$ cat config.mk
export PLATFORM = ihp-sg13g2
export DESIGN_NAME = axis_rr_arbiter
export DESIGN_NICKNAME = d
export VERILOG_FILES = /design/src/rtl/axis_rr_arbiter.sv
export SDC_FILE = /design/constraint.sdc
export NUM_CORES = 1
export LEC_CHECK = 0
export BUFFER_PORTS_ARGS = -buffer_cell sg13g2_buf_2
export CAP_MARGIN = 20
export CORE_AREA = 20 20 83 86
export DETAILED_ROUTE_END_ITERATION = 10
export DIE_AREA = 0 0 103 106
export GPL_ROUTABILITY_DRIVEN = 0
export GPL_TIMING_DRIVEN = 1
export PLACE_DENSITY = 0.66
export SLEW_MARGIN = 15
export SYNTH_ARGS = -nofsm -noshare
export SYNTH_HDL_FRONTEND = slang
export SYNTH_SLANG_ARGS = --single-unit
$ cat constraint.sdc
create_clock -name clock -period 1.8 [get_ports clock]
set_input_delay 0.54 -clock clock [delete_from_list [all_inputs] [get_ports clock]]
set_output_delay 0.54 -clock clock [all_outputs]
set_load 0.005 [all_outputs]
$ cat src/rtl/axis_rr_arbiter.sv
// axis_rr_arbiter: round-robin arbiter sharing one AXI-Stream output among
// COUNT input streams. A grant lasts up to BURST transfers, or ends early
// when the owner drops ivalid. Priority then rotates to the next requester.
// Optional feature macro: AXIS_RR_ARBITER_LAST_EN. When it is defined, a
// grant lasts for one whole packet, ending on the beat that carries ilast.
module axis_rr_arbiter #(
    parameter int WIDTH     = 8,
    parameter int COUNT     = 4,
    parameter int BURST     = 4,
    parameter int SEL_WIDTH = $clog2(COUNT)
) (
    input  logic                   clock,
    input  logic                   reset,
    input  logic [COUNT*WIDTH-1:0] idata,
    input  logic [COUNT-1:0]       ivalid,
    output logic [COUNT-1:0]       iready,
    output logic [WIDTH-1:0]       odata,
    output logic                   ovalid,
    input  logic                   oready,
`ifdef AXIS_RR_ARBITER_LAST_EN
    input  logic [COUNT-1:0]       ilast,
    output logic                   olast,
`endif
    output logic [SEL_WIDTH-1:0]   grant,
    output logic                   busy
);

    typedef enum logic {
        IDLE  = 1'b0,
        GRANT = 1'b1
    } state_t;

    state_t               r_state;
    state_t               w_nextState;
    logic [SEL_WIDTH-1:0] r_grant;
    logic [SEL_WIDTH-1:0] w_nextGrant;
    logic                 r_busy;
    logic [WIDTH-1:0]     w_lanes [COUNT];
    logic                 w_found;
    logic [SEL_WIDTH-1:0] w_pick;
    logic                 w_ownerValid;
    logic                 w_xfer;
    logic                 w_release;

`ifndef AXIS_RR_ARBITER_LAST_EN
    localparam int CNT_W = $clog2(BURST + 1);
    logic [CNT_W-1:0] r_count;
`endif

    // Split the flat data bus into one lane per input stream.
    for (genvar i = 0; i < COUNT; i++) begin : g_lanes
        assign w_lanes[i] = idata[i*WIDTH +: WIDTH];
    end

    // Owner-side handshake: the owner's valid and whether a beat moves this cycle.
    always_comb begin
        w_ownerValid = ivalid[r_grant];
        w_xfer       = (r_state == GRANT) && w_ownerValid && oready;
    end

    // Rotating search starting just after the last owner; walking the
    // candidates from farthest to nearest leaves the nearest requester picked.
    always_comb begin
        w_found = 1'b0;
        w_pick  = r_grant;
        for (int k = COUNT; k >= 1; k--) begin
            if (ivalid[SEL_WIDTH'((int'(r_grant) + k) % COUNT)]) begin
                w_found = 1'b1;
                w_pick  = SEL_WIDTH'((int'(r_grant) + k) % COUNT);
            end
        end
    end

    // When the current grant ends: on the packet's last beat, or on the
    // final beat of the burst or an owner valid drop.
    always_comb begin
`ifdef AXIS_RR_ARBITER_LAST_EN
        w_release = w_xfer && ilast[r_grant];
`else
        w_release = !w_ownerValid || (w_xfer && (r_count == CNT_W'(BURST - 1)));
`endif
    end

    // Next-state logic: IDLE picks a new owner, GRANT waits for release.
    always_comb begin
        w_nextState = r_state;
        w_nextGrant = r_grant;
        case (r_state)
            IDLE: begin
                if (w_found) begin
                    w_nextState = GRANT;
                    w_nextGrant = w_pick;
                end
            end
            GRANT: begin
                if (w_release) begin
                    w_nextState = IDLE;
                end
            end
            default: w_nextState = IDLE;
        endcase
    end

    // Combinational data path: route the owner's stream straight through.
    always_comb begin
        iready = '0;
        ovalid = 1'b0;
        odata  = w_lanes[r_grant];
`ifdef AXIS_RR_ARBITER_LAST_EN
        olast  = 1'b0;
`endif
        if (r_state == GRANT) begin
            ovalid          = w_ownerValid;
            iready[r_grant] = oready;
`ifdef AXIS_RR_ARBITER_LAST_EN
            olast           = ilast[r_grant];
`endif
        end
    end

    // State, grant pointer and busy flag; reset points at COUNT-1 so the
    // first search begins at input 0.
    always_ff @(posedge clock or posedge reset) begin
        if (reset) begin
            r_state <= IDLE;
            r_grant <= SEL_WIDTH'(COUNT - 1);
            r_busy  <= 1'b0;
        end else begin
            r_state <= w_nextState;
            r_grant <= w_nextGrant;
            r_busy  <= (w_nextState == GRANT);
        end
    end

`ifndef AXIS_RR_ARBITER_LAST_EN
    // Beat counter for the current grant, cleared while waiting in IDLE.
    always_ff @(posedge clock or posedge reset) begin
        if (reset) begin
            r_count <= '0;
        end else if (r_state == IDLE) begin
            r_count <= '0;
        end else if (w_xfer) begin
            r_count <= r_count + 1'b1;
        end
    end
`endif

    assign grant = r_grant;
    assign busy  = r_busy;

endmodule
## Word-level counts from Yosys, hierarchy flattened

Cells that the tools add are included.

| operators by class | value |
|---|---|
| add/sub/neg operators | 5 |
| order comparisons | 7 |
| equal/unequal tests | 2 |
| mux-type cells | 34 |
| bitwise gates (word level) | 3 |
| reduce and logical (&&, ||, !) cells | 8 |

Operator list:

| operator | number |
|---|---|
| $mux W1 | 17 |
| $bmux W8 S2 | 1 |
| $lt A2 B4 Y1 const B | 4 |
| $mux W8 | 2 |
| $bmux W1 S2 | 5 |
| $mux W2 | 4 |
| $mux W3 | 2 |
| $add A2 B1 Y2 const B | 2 |
| $add A2 B2 Y2 const B | 2 |
| $and A4 B4 Y4 | 1 |
| $logic_and A1 B1 Y1 | 4 |
| $mux W4 | 1 |
| $reduce_bool A4 Y1 | 1 |
| $add A3 B1 Y3 const B | 1 |
| $eq A3 B2 Y1 const B | 1 |
| $ge A3 B3 Y1 const B | 1 |
| $lt A2 B3 Y1 const B | 1 |
| $not A2 Y3 | 1 |
| $reduce_and A3 Y1 | 1 |
| $demux W1 S2 | 1 |
| $ge A2 B1 Y1 const B | 1 |
| $ne A2 B1 Y1 const B | 1 |
| $pmux W1 S2 | 1 |
| $logic_not A1 Y1 | 1 |
| 2 further kinds | 2 |

| storage, ports and cells | value |
|---|---|
| register bits after elaboration | 6 |
| input port bits | 39 |
| output and inout bits | 16 |
| logic and storage cells | 62 |

## Depth between registers and ports, before layout

Gate-level depths: netlist (run 1).

| depth | value |
|---|---|
| word-level depth | 10 |
| gate-level depth with buffers | 5 |
| gate-level depth less buffers | 4 |

## Worst setup path after synthesis (run 1)

OpenSTA, ideal clock, no wires.

| timing path | value |
|---|---|
| path type | input to output |
| start point | input ivalid[0] |
| end point | output ovalid |
| arrival time | 849 ps |
| data required time | 1260 ps |
| path slack | 411 ps |
| stages on the path | 2 |
| path buffers | 0 |
| path through | mux4_1 > and2_1 |

| on the way | value |
|---|---|
| cells in the longest elaborated chain, start to end | 3 |

Ends and longest elaborated chain:

| element | RTL line | source |
|---|---|---|
| start, declared | 15 | `input logic [COUNT-1:0] ivalid,` |
| $bmux W1 S2 | 57 | `w_ownerValid = ivalid[r_grant];` |
| $mux W1 (not written as such) | 57 |  |
| $mux W1 | 112 | `if (r_state == GRANT) begin` |
| end, declared | 18 | `output logic ovalid,` |

Every way passes these cells. The select of a mux whose other input is x is not followed.

## Worst setup path in the final report (run 1)

| timing path | value |
|---|---|
| start point | input ivalid[1] |
| end point | output ovalid |

The elaborated chain is that of the path after synthesis.

==> impl_metrics.env, run 1 <==
export IMPL_status="finished, final reports clean"
export IMPL_first_pass_iters=2
export IMPL_wl_metal3_um=1260
export IMPL_clockBufferDepth=2
export IMPL_post_cts_resized=0
export IMPL_path_class="input pin to primary output"
export IMPL_slew_headroom=0.927
export IMPL_well_tap_count=0
export IMPL_wl_per_cell_um=30.4
export IMPL_hp_class="flop to flop"
export IMPL_dp_hpwl_um=3230
export IMPL_hp_start="r_count[2]"
export IMPL_drt_iter0_drc=25
export IMPL_drc_errors=0
export IMPL_fmax_ghz=0.624
export IMPL_use_metal3=0.0629
export IMPL_arrival_ns=1.06
export IMPL_numCtsBuffers=3
export IMPL_die_h_um=106
export IMPL_dieArea_um2=10900
export IMPL_ys_seq_elements=6
export IMPL_whs_endpoint="r_count[2]"
export IMPL_cts_sinks=6
export IMPL_wl_um=3640
export IMPL_path_max_fanout=7
export IMPL_post_cts_repair_setup_buffers=0
export IMPL_synth_fp_nets=100
export IMPL_ctsHoldBuffers=0
export IMPL_period_share=0.891
export IMPL_multi_input_area_um2=804
export IMPL_fin_crit_ns=1.60
export IMPL_wl_metal2_um=2380
export IMPL_yosys_cell_types_count=26
export IMPL_syn_avg_cell_area_um2=19.4
export IMPL_ys_warn_count=1
export IMPL_io_buffer_count=54
export IMPL_core_area_um2=3770
export IMPL_ant_nets=0
export IMPL_crit_required_ns=1.26
export IMPL_worst_clock_skew_ns=0.000722
export IMPL_antennaDiodeCount=0
export IMPL_finalMaxSlewViolations=0
export IMPL_use_metal4=0
export IMPL_grt_pass1_vias=744
export IMPL_leakage_nw=138
export IMPL_hold_viol=0
export IMPL_cp_end_kind="primary output"
export IMPL_drive_gt1_frac=0.500
export IMPL_cts_tree="done"
export IMPL_vdd_ir_drop_max_uv=3030
export IMPL_wl_metal4_um=5
export IMPL_cap_violations=0
export IMPL_start_util=0.314
export IMPL_grt_overflow=0
export IMPL_synthSimpleGateAreaFrac=0.257
export IMPL_reg2reg_depth=5
export IMPL_finalSetupViolations=0
export IMPL_rrSetupSlack_ns=0.69
export IMPL_root_buffer="buf_2"
export IMPL_die_w_um=103
export IMPL_synth_compound_area_frac=0.0352
export IMPL_grt_pass1_wl_um=5420
export IMPL_r2r_end="grant[0]"
export IMPL_fin_util=0.445
export IMPL_holdWs_ns=0.364
export IMPL_p_per_area_nw_per_um2=609
export IMPL_worstHoldPathCells=2
export IMPL_synth_xor_area_frac=0.0490
export IMPL_metal2_usage=0.142
export IMPL_cts_clk_slew_worst_paths_ns=0.04
export IMPL_syn_area_um2=1180
export IMPL_cts_max_level=1
export IMPL_num_vias=703
export IMPL_grt_max_degree=9
export IMPL_synth_comb_area_leader="multiplexers"
export IMPL_fin_tns_setup_ns=0
export IMPL_clk_latency_ns=0.14
export IMPL_register_area_um2=294
export IMPL_gr_usage_all_layers=0.0481
export IMPL_tightest_slew_ns=0.183
export IMPL_fill_cells=245
export IMPL_rows=16
export IMPL_viasPerCell=5.86
export IMPL_synth_mux_area_frac=0.337
export IMPL_postSynthCellCount=61
export IMPL_reg2reg_from="grant[0]"
export IMPL_pin_count=55
export IMPL_start_kind="input pin"
export IMPL_yosysSeqAreaShare=0.248
export IMPL_rsz0062_at_grt="false"
export IMPL_busiest_layer="Metal2"
export IMPL_antenna_found_initial=0
export IMPL_drv_fanout=0
export IMPL_synthFlopType="dfrbpq_1"
export IMPL_nets=161
export IMPL_synthToLayoutAreaGrowth_pct=41.7
metal layers:
layer,vias to the layer above,part of all wire
Metal5,-,0
Metal1,372,-
Metal2,327,0.65
Metal4,0,0.0014
Metal3,4,0.35
report_power, final:
part | switching [mW] | total, mW | internal, mW
logic | 0.256 | 0.663 | 0.407
clock network | 0.0272 | 0.0599 | 0.0326
registers | 0.0400 | 0.299 | 0.259
worst max-delay path by stage:
stage              to      start  depth (start not counted)
2_1_floorplan  ovalid  ivalid[0]                          2
3_3_place_gp   ovalid  ivalid[1]                          4
3_5_place_dp   ovalid  ivalid[1]                          4
4_1_cts        ovalid  ivalid[1]                          4
5_1_grt        ovalid  ivalid[1]                          4
6_report       ovalid  ivalid[1]                          4
kinds of logic (layout without fill, tap and decap cells):
kind of cell	Yosys count	after routing
buffers and inverters	7	66
multiplexers	11	11
AND/OR/NAND/NOR	29	29
AO/OA/AOI/OAI	4	4
flip-flops	6	6
XOR/XNOR	4	4
per-stage QoR:
stage,total power [mW],worst slack [ns],area [um2],std cells
floorplan,0.781,0.411,1180,61
global placement,0.964,0.220,1650,117
detailed placement,0.968,0.202,1650,117
CTS,1.03,0.201,1680,120
global route,1.08,0.168,1680,120
finish,1.02,0.196,1680,120
cell usage in the layout (no fill, tap or decap):
master / n
buf_1: 5
or4_1: 1
nand4_1: 2
nand3_1: 1
a21o_1: 1
mux4_1: 10
or2_1: 1
nand2b_1: 1
nand2_1: 1
xnor2_1: 4
inv_1: 2
and4_1: 4
a21oi_1: 1
and2_1: 6
dfrbpq_1: 6
nor2b_1: 5
nor2_1: 1
buf_2: 58
nor3_1: 4
inv_2: 1
mux2_1: 1
a22oi_1: 1
nor4_2: 1
o21ai_1: 1
nor4_1: 1
sequential cells by signal, summed over array words and instances, names as in the netlist:
register  cells
busy          1
grant         2
r_count       3
cells in the mapped netlist, types with 2 or more instances:
| cell | count | share of area |
|---|---|---|
| nor2b_1 | 5 | 0.038 |
| nor3_1 | 4 | 0.031 |
| and4_1 | 4 | 0.049 |
| dfrbpq_1 | 6 | 0.25 |
| inv_1 | 2 | 0.0092 |
| buf_1 | 2 | 0.012 |
| xnor2_1 | 4 | 0.049 |
| and2_1 | 6 | 0.046 |
| mux4_1 | 10 | 0.32 |
| nand4_1 | 2 | 0.018 |
cell type report:
cell class | instances | area share
multi-input combinational | 48 | 0.479
inverter | 3 | 0.0108
sequential | 6 | 0.175
clock buffer | 3 | 0.0162
timing repair buffer | 60 | 0.319
critical path, stage by stage:
cell	delay [ns]
buf_2	0.09
mux4_1	0.26
and2_1	0.11
buf_2	0.07
(Power assumes the default switching activity.)
==> run 2, diff against run 1 <==
CAP_MARGIN = unset   (was 20)
PLACE_DENSITY = 0.59   (was 0.66)
==> impl_metrics.env, run 2 (same netlist as run 1, synthesis figures left out) <==
export IMPL_fin_tns_setup_ns=0
export IMPL_crit_chain="mux4_1, and2_1, buf_2"
export IMPL_crit_required_ns=1.26
export IMPL_clk_latency_ns=0.14
export IMPL_cts_clk_slew_worst_paths_ns=0.04
export IMPL_synthToLayoutAreaGrowth_pct=42.4
export IMPL_drc_errors=0
export IMPL_dp_hpwl_um=3060
export IMPL_pin_count=55
export IMPL_fill_cells=256
export IMPL_p_per_area_nw_per_um2=613
export IMPL_cts_max_level=1
export IMPL_post_cts_repair_setup_buffers=0
export IMPL_rsz0062_at_grt="false"
export IMPL_cts_tree="done"
export IMPL_ctsHoldBuffers=0
export IMPL_gr_usage_all_layers=0.0444
export IMPL_layout_common_cells="58 x buf_2, 10 x mux4_1, 6 x and2_1, 6 x dfrbpq_1, 5 x nor2b_1"
export IMPL_slowest_stage="dfrbpq_1"
export IMPL_path_delay_family="flip-flops"
export IMPL_vdd_ir_drop_max_uv=4400
export IMPL_drv_fanout=0
export IMPL_core_area_um2=3770
export IMPL_finalSetupViolations=0
export IMPL_largest_reg_flops=3
export IMPL_cap_violations=0
export IMPL_cts_sinks=6
export IMPL_cp_end_kind="primary output"
export IMPL_critPathBufInv=1
export IMPL_numCtsBuffers=3
export IMPL_period_share=0.886
export IMPL_drive_gt1_frac=0.513
export IMPL_arrival_ns=1.05
export IMPL_path_class="flop to primary output"
export IMPL_finalMaxSlewViolations=0
export IMPL_nets=160
export IMPL_final_common_cell="buf_2"
export IMPL_io_buffer_count=54
export IMPL_die_h_um=106
export IMPL_slew_headroom=0.877
export IMPL_leakage_nw=136
export IMPL_root_buffer="buf_2"
export IMPL_fin_crit_ns=1.59
export IMPL_antennaDiodeCount=0
export IMPL_fin_util=0.447
export IMPL_wl_per_cell_um=29.6
export IMPL_worst_clock_skew_ns=0.00185
export IMPL_hp_class="flop to flop"
export IMPL_post_cts_resized=0
export IMPL_drt_iter0_drc=37
export IMPL_status="finished, final reports clean"
export IMPL_num_vias=657
export IMPL_register_area_um2=294
export IMPL_tightest_slew_ns=0.308
export IMPL_grt_overflow=0
export IMPL_wl_um=3520
export IMPL_ant_nets=0
export IMPL_dieArea_um2=10900
export IMPL_largest_register="r_count"
export IMPL_well_tap_count=0
export IMPL_grt_pass1_vias=682
export IMPL_die_w_um=103
export IMPL_grt_max_degree=9
export IMPL_rows=16
export IMPL_start_kind="flop"
export IMPL_start_util=0.314
export IMPL_first_pass_iters=4
export IMPL_viasPerCell=5.52
export IMPL_hold_viol=0
export IMPL_path_max_fanout=8
export IMPL_fmax_ghz=0.627
export IMPL_grt_pass1_wl_um=5140
export IMPL_multi_input_area_um2=804
export IMPL_clockBufferDepth=2
export IMPL_cpPeakStageDelay_ns=0.38
export IMPL_antenna_found_initial=0
run 2: cell count changes in the layout (fill, tap and decap cells not counted), sizes merged:
cell	before	now
buf	63	62
run 2: layout make-up:
class / instances / share of cell area
flip-flops and latches: 6 / 0.174
clock buffers: 3 / 0.0161
repair buffers: 59 / 0.323
multi-input cells: 48 / 0.476
inverters: 3 / 0.0108
run 2: final timing paths:
| kind | start | endpoint | slack (ns) | cells past startpoint |
|---|---|---|---|---|
| min | busy | r_count[2] | 0.31 | 1 |
| max in group asynchronous | reset | grant[1] | 1.05 | 2 |
| max | grant[0] | ovalid | 0.21 | 3 |
| min reg2reg | busy | r_count[2] | 0.31 | 1 |
| min in group asynchronous | reset | grant[0] | 0.73 | 2 |
| max reg2reg | grant[0] | grant[1] | 0.46 | 6 |
run 2: stage by stage:
stage / total power, mW / std cells / hold slack, ns / setup slack (ns) / instance area, um2
3_5_place_dp: 0.985 / 116 / 0.301 / 0.204 / 1660
5_1_grt: 1.09 / 119 / 0.331 / 0.160 / 1690
4_1_cts: 1.05 / 119 / 0.318 / 0.195 / 1690
2_1_floorplan: 0.781 / 61 / 0.329 / 0.411 / 1180
6_report: 1.03 / 119 / 0.312 / 0.205 / 1690
3_3_place_gp: 0.984 / 116 / 0.309 / 0.209 / 1660
run 2: report_power, final:
part	internal, mW	switching, mW
Sequential	0.259	0.0622
Clock	0.0327	0.0302
Combinational	0.420	0.231
run 2: per-layer routing:
| metal | GRT usage | routed length (um) | vias up |
|---|---|---|---|
| Metal3 | 0.0612 | 1430 | 8 |
| Metal1 | - | - | 370 |
| Metal4 | 0 | 30 | 0 |
| Metal5 | 0 | 0 | - |
| Metal2 | 0.126 | 2060 | 279 |
==> run 3, diff against run 2 <==
PLACE_DENSITY = 0.62   (was 0.59)
TNS_END_PERCENT = 20   (was unset)
clock period = 1.4 ns   (was 1.8 ns; I/O delays follow)
==> impl_metrics.env, run 3 (same netlist as run 1, synthesis figures left out) <==
export IMPL_fin_tns_setup_ns=0
export IMPL_hp_start="busy"
export IMPL_die_w_um=103
export IMPL_finalMaxSlewViolations=0
export IMPL_pin_count=55
export IMPL_path_max_fanout=8
export IMPL_ctsHoldBuffers=0
export IMPL_path_class="flop to primary output"
export IMPL_final_cell_area_um2=1680
export IMPL_startpoint="grant[0]"
export IMPL_cts_sinks=6
export IMPL_drv_fanout=0
export IMPL_rows=16
export IMPL_cts_clk_slew_worst_paths_ns=0.04
export IMPL_total_power_mw=1.32
export IMPL_clockBufferDepth=2
export IMPL_clk_latency_ns=0.14
export IMPL_gr_usage_all_layers=0.0462
export IMPL_antenna_found_initial=0
export IMPL_grt_pass1_vias=696
export IMPL_arrival_ns=0.91
export IMPL_p_per_area_nw_per_um2=786
export IMPL_synthToLayoutAreaGrowth_pct=41.8
export IMPL_cp_end_kind="primary output"
export IMPL_post_cts_resized=0
export IMPL_grt_pass1_wl_um=5170
export IMPL_core_area_um2=3770
export IMPL_layout_common_cells="59 x buf_2, 10 x mux4_1, 6 x and2_1, 6 x dfrbpq_1, 5 x nor2b_1"
export IMPL_wl_um=3590
export IMPL_grt_overflow=0
export IMPL_cap_violations=0
export IMPL_vdd_ir_drop_max_uv=5260
export IMPL_fin_util=0.445
export IMPL_rrSetupSlack_ns=0.30
export IMPL_crit_chain="buf_2, mux4_1, buf_2"
export IMPL_well_tap_count=0
export IMPL_cts_tree="done"
export IMPL_worst_clock_skew_ns=0.00363
export IMPL_finalSetupViolations=0
export IMPL_dieArea_um2=10900
export IMPL_slowest_stage="mux4_1"
export IMPL_slew_headroom=0.926
export IMPL_fin_crit_ns=1.33
export IMPL_critPathBufInv=2
export IMPL_rsz0062_at_grt="false"
export IMPL_tightest_slew_ns=0.187
export IMPL_cpPeakStageDelay_ns=0.26
export IMPL_reg2reg_depth=5
export IMPL_start_kind="flop"
export IMPL_drive_gt1_frac=0.508
export IMPL_setup_slack_ns=0.0666
export IMPL_grt_max_degree=9
export IMPL_path_delay_family="buffers and inverters"
export IMPL_crit_top_cell="buf_2"
export IMPL_hp_class="flop to flop"
export IMPL_root_buffer="buf_2"
export IMPL_fill_cells=241
export IMPL_fmax_ghz=0.750
export IMPL_period_share=0.952
export IMPL_post_cts_repair_setup_buffers=0
export IMPL_place_ws_ns=0.0956
export IMPL_num_vias=665
export IMPL_antennaDiodeCount=0
export IMPL_worstHoldPathCells=1
export IMPL_reg2reg_from="grant[0]"
export IMPL_dp_hpwl_um=3140
export IMPL_start_util=0.314
export IMPL_largest_reg_flops=3
export IMPL_io_buffer_count=54
export IMPL_first_pass_iters=4
export IMPL_nets=161
export IMPL_cts_max_level=1
export IMPL_ant_nets=0
export IMPL_die_h_um=106
export IMPL_crit_required_ns=0.98
export IMPL_wl_per_cell_um=29.9
export IMPL_numCtsBuffers=3
export IMPL_final_common_cell="buf_2"
export IMPL_viasPerCell=5.54
export IMPL_drt_iter0_drc=38
export IMPL_largest_register="r_count"
export IMPL_place_area_um2=1650
export IMPL_drc_errors=0
export IMPL_worst_path_stages=3
export IMPL_hold_viol=0
export IMPL_leakage_nw=140
export IMPL_status="finished, final reports clean"
[run 3: changes by cell type in the layout (fill, tap and decap cells not counted)]
cell,delta
buf_2,+1
buf_1,+1
buf_8,-1
[run 3: final timing paths]
path	endpoint
worst min-delay path	r_count[1]
worst max register to register	grant[0]
worst max-delay path	odata[0]
min in group asynchronous	r_count[1]
max in group asynchronous	r_count[2]
worst min register to register	r_count[1]
[run 3: routing by layer]
| layer | wire length [um] | track usage |
|---|---|---|
| Metal2 | 2100 | 0.128 |
| Metal3 | 1450 | 0.0665 |
| Metal4 | 37 | 0 |
| Metal5 | 0 | 0 |
[run 3: per-stage QoR]
step | hold slack (ns) | cells
finish | 0.332 | 120
CTS | 0.342 | 120
global placement | 0.326 | 117
detailed placement | 0.329 | 117
floorplan | 0.329 | 61
global route | 0.360 | 120
[run 3: report_power, final]
part	internal (mW)	switching (mW)	total [mW]
logic	0.526	0.321	0.847
registers	0.333	0.0627	0.395
clock network	0.0420	0.0363	0.0784
total	0.901	0.420	1.32
[run 3: final cells by class]
type	count	area, um2	share of cell area
Multi-Input combinational cell	48	804	0.478
Inverter	3	18.1	0.0108
Sequential cell	6	294	0.175
Timing Repair Buffer	60	537	0.320
Clock buffer	3	27.2	0.0162
